===== config.mk =====
export PLATFORM = ihp-sg13g2
export DESIGN_NAME = uart_tx
export DESIGN_NICKNAME = d
export VERILOG_FILES = /design/src/rtl/uart_tx.sv
export SDC_FILE = /design/constraint.sdc
export NUM_CORES = 1
export LEC_CHECK = 0
export ABC_CLOCK_PERIOD_IN_PS = 2700
export BUFFER_PORTS_ARGS = -buffer_cell sg13g2_buf_1
export CAP_MARGIN = 15
export CORE_AREA = 18 18 81 84
export DETAILED_ROUTE_END_ITERATION = 8
export DIE_AREA = 0 0 99 102
export PLACE_DENSITY = 0.86
export SLEW_MARGIN = 25
export SYNTH_ARGS = -nofsm -noshare
export SYNTH_HDL_FRONTEND = slang
export SYNTH_SLANG_ARGS = --single-unit

===== constraint.sdc =====
create_clock -name clkx16 -period 2.7 [get_ports clkx16]
set_input_delay 0.27 -clock clkx16 [delete_from_list [all_inputs] [get_ports clkx16]]
set_output_delay 0.27 -clock clkx16 [all_outputs]
set_load 0.05 [all_outputs]

===== src/rtl/uart_tx.sv =====
// uart_tx: 8N1/8N2 asynchronous serial transmitter, LSB first, clocked by the
// 16x (OVERSAMPLE x) baud clock shared with the receive path.
//
// Ports:
//   clkx16  in   oversampled baud clock, the only clock
//   reset   in   synchronous, active-high reset
//   data    in   [7:0] byte to transmit, sampled only in the acceptance cycle
//   send    in   transmit request, accepted when send=1 and ready=1
//   tx      out  serial line, idle high, registered
//   ready   out  idle and able to accept send, registered
//   done    out  one-cycle pulse when a frame has fully completed, registered
//
// Frame timing, with cycle 0 as the acceptance cycle:
//   start bit     cycles 1 .. OVERSAMPLE
//   data bit i    cycles OVERSAMPLE*(1+i)+1 .. OVERSAMPLE*(2+i)
//   stop bit(s)   cycles OVERSAMPLE*9+1 .. OVERSAMPLE*(9+STOP_BITS)
//   ready, done   cycle OVERSAMPLE*(9+STOP_BITS)+1

module uart_tx #(
    parameter int OVERSAMPLE = 16,  // 2..64
    parameter int STOP_BITS  = 1    // 1 or 2
) (
    input  logic       clkx16,
    input  logic       reset,
    input  logic [7:0] data,
    input  logic       send,
    output logic       tx,
    output logic       ready,
    output logic       done
);

    localparam int PW = (OVERSAMPLE > 1) ? $clog2(OVERSAMPLE) : 1;
    localparam logic [PW-1:0] PHASE_LAST = PW'(OVERSAMPLE - 1);
    localparam logic          STOP_LAST  = 1'(STOP_BITS - 1);

    typedef enum logic [1:0] {
        IDLE  = 2'd0,
        START = 2'd1,
        DATA  = 2'd2,
        STOP  = 2'd3
    } state_t;

    state_t          state;
    logic [PW-1:0]   phase;
    logic [2:0]      bit_cnt;
    logic            stop_cnt;
    logic [7:0]      shreg;
    logic            phase_end;

    assign phase_end = (phase == PHASE_LAST);

    // tx is updated on the same edge that changes state, so the line only
    // moves at bit boundaries and is never combinationally derived.
    always_ff @(posedge clkx16) begin
        if (reset) begin
            state    <= IDLE;
            phase    <= '0;
            bit_cnt  <= '0;
            stop_cnt <= 1'b0;
            shreg    <= 8'h00;
            tx       <= 1'b1;
            ready    <= 1'b1;
            done     <= 1'b0;
        end else begin
            done <= 1'b0;
            case (state)
                IDLE: begin
                    tx    <= 1'b1;
                    ready <= 1'b1;
                    if (send) begin
                        shreg    <= data;
                        phase    <= '0;
                        bit_cnt  <= '0;
                        stop_cnt <= 1'b0;
                        tx       <= 1'b0;
                        ready    <= 1'b0;
                        state    <= START;
                    end
                end
                START: begin
                    if (phase_end) begin
                        phase   <= '0;
                        bit_cnt <= '0;
                        tx      <= shreg[0];
                        state   <= DATA;
                    end else begin
                        phase <= phase + 1'b1;
                    end
                end
                DATA: begin
                    if (phase_end) begin
                        phase <= '0;
                        shreg <= {1'b0, shreg[7:1]};
                        if (bit_cnt == 3'd7) begin
                            tx       <= 1'b1;
                            stop_cnt <= 1'b0;
                            state    <= STOP;
                        end else begin
                            // shreg[1] becomes bit 0 after this shift
                            tx      <= shreg[1];
                            bit_cnt <= bit_cnt + 1'b1;
                        end
                    end else begin
                        phase <= phase + 1'b1;
                    end
                end
                STOP: begin
                    if (phase_end) begin
                        phase <= '0;
                        if (stop_cnt == STOP_LAST) begin
                            ready <= 1'b1;
                            done  <= 1'b1;
                            state <= IDLE;
                        end else begin
                            stop_cnt <= stop_cnt + 1'b1;
                        end
                    end else begin
                        phase <= phase + 1'b1;
                    end
                end
                default: begin
                    tx    <= 1'b1;
                    ready <= 1'b1;
                    state <= IDLE;
                end
            endcase
        end
    end

endmodule


==> results.ini, run 1 <==
[outcome]
status=finished, final reports clean

[layout]
final_common_cell=buf_1
syn_to_final_growth_pct=8.79
final_cell_mix=buf_1, dfrbpq_1, tiehi, nor2_1, nor3_1
stdcell_area_um2=2420
drive_gt1_share_pct=13.9
num_antenna_cells=0
fillers=233
nets=179

[run]
cap_violations=0

[cts]
clk_latency_ns=0.19
postCtsResizedCells=0
cts_buffers=5
tritoncts=built
cts_setup_buffers=0
cts_hold_buf=0
clockRootBuffer=buf_2
cts_buffer_depth=2
htreeDepth=2
clk_pin_slew_worst_paths_ns=0.06
clkSinkCount=20

[synthesis]
syn_inst=130
ys_warn_count=1
synth_area_per_cell_um2=17.1
yosys_register_bits=20
netlist_area_um2=2230
yosys.cell_types.count=31
ys_seq_area_share_pct=44.0

[route]
metal3WireLength_mm=1.40
routed_wl_mm=3.46
drt_iter0_drc=61
ant_nets=0
via_count=980
first_pass_iters=4
wl_metal4_um=110
drt-vias-per-instance=5.90
drt-metal2-wl_mm=1.95
wire_per_inst_um=20.8
drc=0

[sta]
setup_viol=0
rsz0062_at_grt=no
worst_pin_slew_ns=0.277
setup_tns_ns=0
timing.final.crit_share_pct=42.7
clock_skew_ns=0.00525
hold_viol_final=0
fanout_violations=0
finalMaxSlewViolations=0
slew_headroom_pct=89.0
holdWs_ns=0.258
fmax_ghz=0.867
period_needed_ns=1.15

[placement]
place.gp.congestion=0.456
place_hpwl_mm=2.71
io_buffers=13
dpl_cell_area_um2=2380

[power_and_ir_drop]
fin_total_pwr_uw=571
peakVddDrop_mv=1.55
power.leakage_uw=0.104
powerDensity_nw_per_um2=235

[critical_path]
crit_fanout=8
setup.worst_path.start_class=register
crit_required_ns=2.77
cp-end-kind=register
slowest_delay_ns=0.27
path_cells=nand2b_1 -> buf_1 -> mux2_1 -> nor3_1 -> nor3_2
critPathSlowestCell=dfrbpq_1
reg2reg_slack_ns=1.55
critical_path_class=reg2reg
crit_arrival_ns=1.22

[die]
rows=17
die_h_um=102
io_pins=14
dieArea_um2=10100
start_util_pct=55.6
die_x_um=99
coreArea_um2=4010
well_tap_count=0

[grt]
grt_antenna_before_repair=0
grt.overflow.total=0
grt_util_all_layers_pct=5.29
grt_first_pass_wirelength_mm=5.90
grt_pass1_vias=979
grt_max_degree=9

[min_path]
hp-class=in2reg

==> final cells by class <==
type                       instances  area [um^2]  share of cell area, %
tie                               20          145                   5.99
multi-input combinational         93         1060                   43.9
clock buffer                       5         45.4                   1.87
sequential                        20          980                   40.4
inverter                           7         38.1                   1.57
timing repair buffer              21          152                   6.29
==> metrics by stage <==
step / setup WS, ns / instances / utilization, %
3_5_place_dp: 1.56 / 161 / 59.3
4_1_cts: 1.56 / 166 / 60.5
6_report: 1.55 / 166 / 60.5
5_1_grt: 1.48 / 166 / 60.5
3_3_place_gp: 1.60 / 161 / 59.3
2_1_floorplan: 1.79 / 149 / -
==> worst max-delay path, delay by kind of cell, from the launching register on <==
kind | cells | cell delay, ns
and+or+nand+nor | 3 | 0.34
DFF | 1 | 0.27
buffers and inverters | 1 | 0.21
muxes | 1 | 0.21
==> power breakdown <==
group          switching, uW  internal (uW)
Clock                   58.7           36.8
Sequential              7.20            412
Combinational           34.2           21.6
==> flip-flops by register name, indices dropped and copies added (netlist names) <==
register,cells
ready,1
phase,4
state,2
tx,1
shreg,8
bit_cnt,3
done,1
==> final timing paths <==
path	startpoint	endpoint	cells after the start
setup reg to reg	state[0]	shreg[1]	5
setup / recovery	state[0]	shreg[1]	5
hold / removal	data[7]	shreg[7]	3
hold reg to reg	shreg[5]	shreg[5]	2
==> synthesized netlist by cell type <==
cell type  count  share of area (%)
nor4_2         1               0.98
inv_1          7                1.7
o21ai_1        7                2.9
nand3b_1       3                1.7
or2_1          3                1.2
buf_2          1               0.41
a21o_2         1               0.65
tiehi          1               0.33
a221oi_1       3                2.0
nor3_1        10                4.1
nor3_2         7                5.1
or3_1          1               0.57
and3_1         1               0.57
xnor2_1        2                1.3
dfrbpq_1      20                 44
nand4_1        2               0.98
a21oi_2        8                5.2
nor2_1        10                3.3
buf_1          3               0.98
buf_4          1               0.65
nor2b_1        5                2.0
mux2_1         8                6.5
and2_1         1               0.41
nor2_2         1               0.49
a21oi_1        8                3.3
nand2_1        3               0.98
buf_8          4                4.2
and4_1         1               0.65
a22oi_1        1               0.49
nand3_1        5                2.0
nand2b_1       1               0.41
==> metal layers <==
| layer | part of all wire (%) | global-route usage [%] |
|---|---|---|
| Metal2 | 56 | 13.7 |
| Metal3 | 40 | 7.99 |
| Metal5 | 0 | 0 |
| Metal4 | 3.2 | 0 |
==> cells by family (layout without fill, tap and decap cells) <==
group,Yosys count,in the layout,share of synthesized area [%]
xor+xnor,2,2,1.30
compound gates,28,28,14.4
other cells,1,20,0.326
buf+inv,16,33,7.98
mux,8,8,6.51
flops,20,20,44.0
simple gates,55,55,25.5
No activity file was read; power rests on OpenSTA's default activity.
==> inputs of run 2 (changes only) <==
==> config.mk (replaced) <==
export PLATFORM = ihp-sg13g2
export DESIGN_NAME = uart_tx
export DESIGN_NICKNAME = d
export VERILOG_FILES = /design/src/rtl/uart_tx.sv
export SDC_FILE = /design/constraint.sdc
export NUM_CORES = 1
export LEC_CHECK = 0
export ABC_AREA = 1
export ABC_CLOCK_PERIOD_IN_PS = 1000
export BUFFER_PORTS_ARGS = -buffer_cell sg13g2_buf_1
export CAP_MARGIN = 15
export CORE_UTILIZATION = 51
export DETAILED_ROUTE_END_ITERATION = 8
export PLACE_DENSITY = 0.83
export SLEW_MARGIN = 25
export SYNTH_ARGS = -nofsm -noshare
export SYNTH_HDL_FRONTEND = slang
export SYNTH_SLANG_ARGS = --single-unit
==> constraint.sdc (replaced) <==
create_clock -name clkx16 -period 1 [get_ports clkx16]
set_input_delay 0.1 -clock clkx16 [delete_from_list [all_inputs] [get_ports clkx16]]
set_output_delay 0.1 -clock clkx16 [all_outputs]
set_load 0.05 [all_outputs]
==> run 2 against run 1 <==
Against the previous run: final cell count up 13%; sequential cell count stayed put; hold slack worse by 0.17 ns.
==> results.ini, run 2 <==
[layout]
final_common_cell=buf_1
top_regs=shreg (8), phase (4), bit_cnt (3)
num_antenna_cells=0
top_register=shreg
fillers=203
nets=201
drive_gt1_share_pct=18.1
regArea_um2=989
multi_input_area_um2=884
syn_to_final_growth_pct=22.5
largest_register_ffs=8
fin_util_pct=65.1
final_cell_mix=buf_1, tiehi, a21oi_1, dfrbpq_1, nor2_1

[route]
drt-vias-per-instance=5.62
first_pass_iters=4
via_count=1057
wire_per_inst_um=19.5
ant_nets=0
routed_wl_mm=3.67
drt_iter0_drc=181
drc=0

[grt]
grt_first_pass_wirelength_mm=5.72
grt_antenna_before_repair=0
grt_pass1_vias=1022
grt_util_all_layers_pct=5.68
grt.overflow.total=0
grt_max_degree=9

[outcome]
status=finished, final reports clean

[critical_path]
reg2reg_slack_ns=0.03
reg2reg_depth=8
cp-end-kind=register
r2r-start=phase[2]
critical_path_class=reg2reg
setup.worst_path.start_class=register
crit_fanout=3
crit_arrival_ns=1.05
reg2reg_to=bit_cnt[2]
crit_required_ns=1.08

[placement]
place_ws_ns=-0.000457
place_hpwl_mm=2.73
io_buffers=13
place.gp.congestion=0.487

[synthesis]
yosys_register_bits=20
ys_warn_count=1
synth_area_per_cell_um2=15.0
syn_inst=133
synth_ff_type=dfrbpq_1
yosys.cell_types.count=23
netlist_area_um2=1990
synth_top_area_share_pct=49.3
synth_area_leaders=dfrbpq_1, a21oi_1, nor2_1
synthTopCellsByCount=dfrbpq_1, a21oi_1, nor2_1, nand2_1
synth_most_common_cell=dfrbpq_1
yosysTopAreaCell=dfrbpq_1
ys_seq_area_share_pct=49.3

[sta]
worst_pin_slew_ns=0.217
fmax_ghz=1.03
clock_skew_ns=0.00643
timing.final.crit_share_pct=97.0
fin_ws_ns=0.0296
setup_tns_ns=0
fanout_violations=0
slew_headroom_pct=91.3
hold_viol_final=0
period_needed_ns=0.970
finalMaxSlewViolations=0
setup_viol=0

[power_and_ir_drop]
powerDensity_nw_per_um2=1070
peakVddDrop_mv=8.46
pwr-share-clk_pct=10.2
p_int_uw=1800
seqPwrFrac_pct=55.2
power.leakage_uw=0.0915
p_switching_uw=803
swShare_pct=30.9
combPwrFrac_pct=34.7

[cts]
tritoncts=built
clkSinkCount=20
cts_buffers=5
clockRootBuffer=buf_2
clk_pin_slew_worst_paths_ns=0.06
clk_latency_ns=0.20
htreeDepth=2
cts_buffer_depth=2

[die]
die_x_um=97.4
io_pins=14
coreArea_um2=3740
start_util_pct=53.1
well_tap_count=0
rows=16
dieArea_um2=9500
die_h_um=97.4

[min_path]
hold_depth=3
hp-class=in2reg
min_from=data[7]
hold_end=shreg[7]

[run]
cap_violations=0

[run 2: changes by cell type in the layout (fill, tap and decap cells not counted), moves of 6 or more]
cell,before,now
a21oi_1,8,19
buf_1,21,32
nand2_1,3,12
nor3_1,10,1
a21oi_2,8,0
mux2_1,8,0
nand2_2,0,6
[run 2: cells by family after synthesis]
kind of cell    count (synthesis)  synth area share [%]
buf+inv                        18                  6.66
compound gates                 34                  16.2
flops                          20                  49.3
simple gates                   60                  27.5
other cells                     1                 0.365
[run 2: worst max path at each step]
| stage | start | endpoint | slack, ns | cells after the start |
|---|---|---|---|---|
| floorplan | state[0] | bit_cnt[0] | 0.13 | 8 |
| detailed placement | phase[0] | shreg[4] | -0.0005 | 7 |
| finish | phase[2] | bit_cnt[2] | 0.03 | 8 |
| global placement | phase[0] | shreg[3] | 0.03 | 7 |
| CTS | state[1] | bit_cnt[1] | 0.02 | 8 |
| global route | phase[2] | shreg[0] | -0.04 | 7 |
[run 2: power groups by stage]
stage	sequential [uW]	clock, uW	combinational, uW
global route	1450	312	1010
detailed placement	1450	0	757
CTS	1430	276	772
floorplan	1470	0	531
global placement	1440	0	734
finish	1440	264	902
[run 2: per-layer routing]
metal   GRT usage, %  wire length [um]  up-vias
Metal1             -                 -      546
Metal2          14.5              1960      463
Metal3          8.20              1440       48
Metal5             0                 0        -
Metal4          1.01               271        0
[run 2: area by class of cell]
cell class                      count  share of cell area (%)
Timing Repair Buffer               35                    11.8
Inverter                           14                    3.50
Sequential cell                    20                    40.6
Clock buffer                        5                    1.86
Multi-Input combinational cell     94                    36.3
Tie cell                           20                    5.96
[run 2: through the flow]
| step | cell area [um^2] | power (uW) | cells | hold slack [ns] |
|---|---|---|---|---|
| detailed placement | 2260 | 2200 | 170 | 0.297 |
| global route | 2440 | 2770 | 188 | 0.0705 |
| finish | 2440 | 2600 | 188 | 0.0901 |
| CTS | 2320 | 2480 | 177 | 0.0838 |
| global placement | 2260 | 2170 | 170 | 0.299 |
| floorplan | 2130 | 2010 | 152 | 0.218 |
[run 2: critical path: stages, from the launching register on]
cell,delay (ns)
dfrbpq_1,0.21
inv_1,0.06
nor3_2,0.14
buf_1,0.12
nor2_1,0.05
nor2_2,0.09
nand3_1,0.10
nand2_1,0.05
nor2_1,0.04
[run 2: what timing repair did]
item	in CTS	in global routing
setup endpoints to repair	2	10
gates cloned	0	0
setup buffers	2	11
resized for setup	2	7
pin swaps	1	4
hold buffers	0	0
==> inputs of run 3 (changes only) <==
--- a/config.mk
+++ b/config.mk
@@ -5,11 +5,10 @@
 export SDC_FILE = /design/constraint.sdc
 export NUM_CORES = 1
 export LEC_CHECK = 0
-export ABC_AREA = 1
 export ABC_CLOCK_PERIOD_IN_PS = 1000
 export BUFFER_PORTS_ARGS = -buffer_cell sg13g2_buf_1
 export CAP_MARGIN = 15
-export CORE_UTILIZATION = 51
+export CORE_UTILIZATION = 52
 export DETAILED_ROUTE_END_ITERATION = 8
 export PLACE_DENSITY = 0.83
 export SLEW_MARGIN = 25
==> run 3 against run 2 <==
Against the previous run: sequential cell count did not move; final cell count fell by 3.2%; critical path type unchanged; fmax decreased by 0.70%; critical endpoint is now shreg[5].
==> results.ini, run 3 (synthesized netlist as in run 1, its figures left out) <==
[power_and_ir_drop]
peakVddDrop_mv=6.08
powerDensity_nw_per_um2=595
power.leakage_uw=0.0935
fin_total_pwr_uw=1560

[cts]
cts_hold_buf=0
htreeDepth=2
clkSinkCount=20
clk_latency_ns=0.19
tritoncts=built
clk_pin_slew_worst_paths_ns=0.06
cts_buffer_depth=2
cts_buffers=5
clockRootBuffer=buf_2

[run]
cap_violations=0

[critical_path]
setup.worst_path.start_class=register
reg2reg_depth=4
cp-end-kind=register
crit_fanout=7
crit_arrival_ns=1.04
crit_required_ns=1.06
critical_path_class=reg2reg

[route]
routed_wl_mm=3.75
drt-metal2-wl_mm=2.01
drc=0
drt-vias-per-instance=5.81
drt_iter0_drc=73
via_count=1058
wire_per_inst_um=20.6
ant_nets=0
first_pass_iters=4
wl_metal4_um=181
metal3WireLength_mm=1.56

[sta]
rsz0062_at_grt=yes
worst_pin_slew_ns=0.224
period_needed_ns=0.977
setup_viol=0
finalMaxSlewViolations=0
hold_viol_final=0
fanout_violations=0
timing.final.crit_share_pct=97.7
slew_headroom_pct=91.1
clock_skew_ns=0.00850
fmax_ghz=1.02

[grt]
grt_antenna_before_repair=0
top_usage_layer=Metal2
use_metal3_pct=8.33
grt_max_degree=9
grt_first_pass_wirelength_mm=6.21
grt_util_all_layers_pct=5.75
grt.overflow.total=0
metal2_usage_pct=15.0
grt.metal4_usage_pct=0.544
grt_pass1_vias=1039

[die]
die_h_um=100
dieArea_um2=10100
die_x_um=100
io_pins=14
coreArea_um2=3920
start_util_pct=56.9
well_tap_count=0
rows=16

[layout]
final_cell_mix=buf_1, tiehi, dfrbpq_1, nor3_2
top_register=shreg
fin_util_pct=67.1
largest_register_ffs=8
num_antenna_cells=0
nets=195
final_common_cell=buf_1
fillers=198
syn_to_final_growth_pct=18.0
drive_gt1_share_pct=22.5
top_regs=shreg (8), phase (4), bit_cnt (3)

[placement]
io_buffers=13
place_hpwl_mm=2.88
place.gp.congestion=0.465

[min_path]
hp-class=in2reg
hold_depth=3

[outcome]
status=finished, final reports clean

## run 3: changes by cell type in the layout (fill, tap and decap cells not counted), sizes merged, moves of 2 or more
| cell | change |
|---|---|
| inv | -7 |
| buf | +2 |
| or2 | +3 |
| a21oi | -3 |
| mux2 | +8 |
| nand3b | +3 |
| nand3 | -2 |
| nand2 | -15 |
| xnor2 | +2 |
| nor2 | -7 |
| nor2b | -5 |
| o21ai | -4 |
| nor3 | +12 |
## run 3: final timing paths
path | start | slack (ns) | end
worst max-delay path | phase[2] | 0.02 | shreg[5]
worst min-delay path | data[7] | 0.08 | shreg[7]
worst max register to register | phase[2] | 0.02 | shreg[5]
worst min register to register | shreg[6] | 0.29 | shreg[6]
## run 3: critical path, cell delays in order (launching register included)
cell,delay [ns]
dfrbpq_2,0.21
and4_2,0.25
a21o_2,0.22
a21oi_2,0.10
nor3_2,0.07
## run 3: layout make-up
type	instances	area, um^2	share of cell area [%]
tie	20	145	5.52
inverter	7	38.1	1.45
sequential	20	985	37.5
multi-input combinational	93	1110	42.2
clock buffer	5	45.4	1.73
timing repair buffer	37	307	11.7
## run 3: power breakdown
group	internal [uW]	switching (uW)	total [uW]
registers	1110	15.9	1130
logic	68.7	106	175
clock network	99.5	161	261
total	1280	283	1560
## run 3: layer usage
metal | part of all wire (%) | vias up
Metal4 | 4.8 | 0
Metal2 | 54 | 475
Metal3 | 42 | 26
Metal5 | 0 | -
Metal1 | - | 557
## run 3: through the flow
stage	instances	setup slack, ns	TNS (ns)	cell area (um^2)	hold WS, ns
finish	182	0.0227	0	2630	0.0798
global route	182	-0.0285	-0.101	2630	0.0733
CTS	176	0.00330	0	2520	0.0674
detailed placement	170	-0.0104	-0.0104	2460	0.284
global placement	170	0.0348	0	2460	0.278
floorplan	149	0.0946	0	2370	0.209
## run 3: timing repair
action | in CTS | in global routing
gates resized for setup | 3 | 11
endpoints found under the setup margin | 8 | 15
setup buffers | 1 | 6
pin swaps | 2 | 21
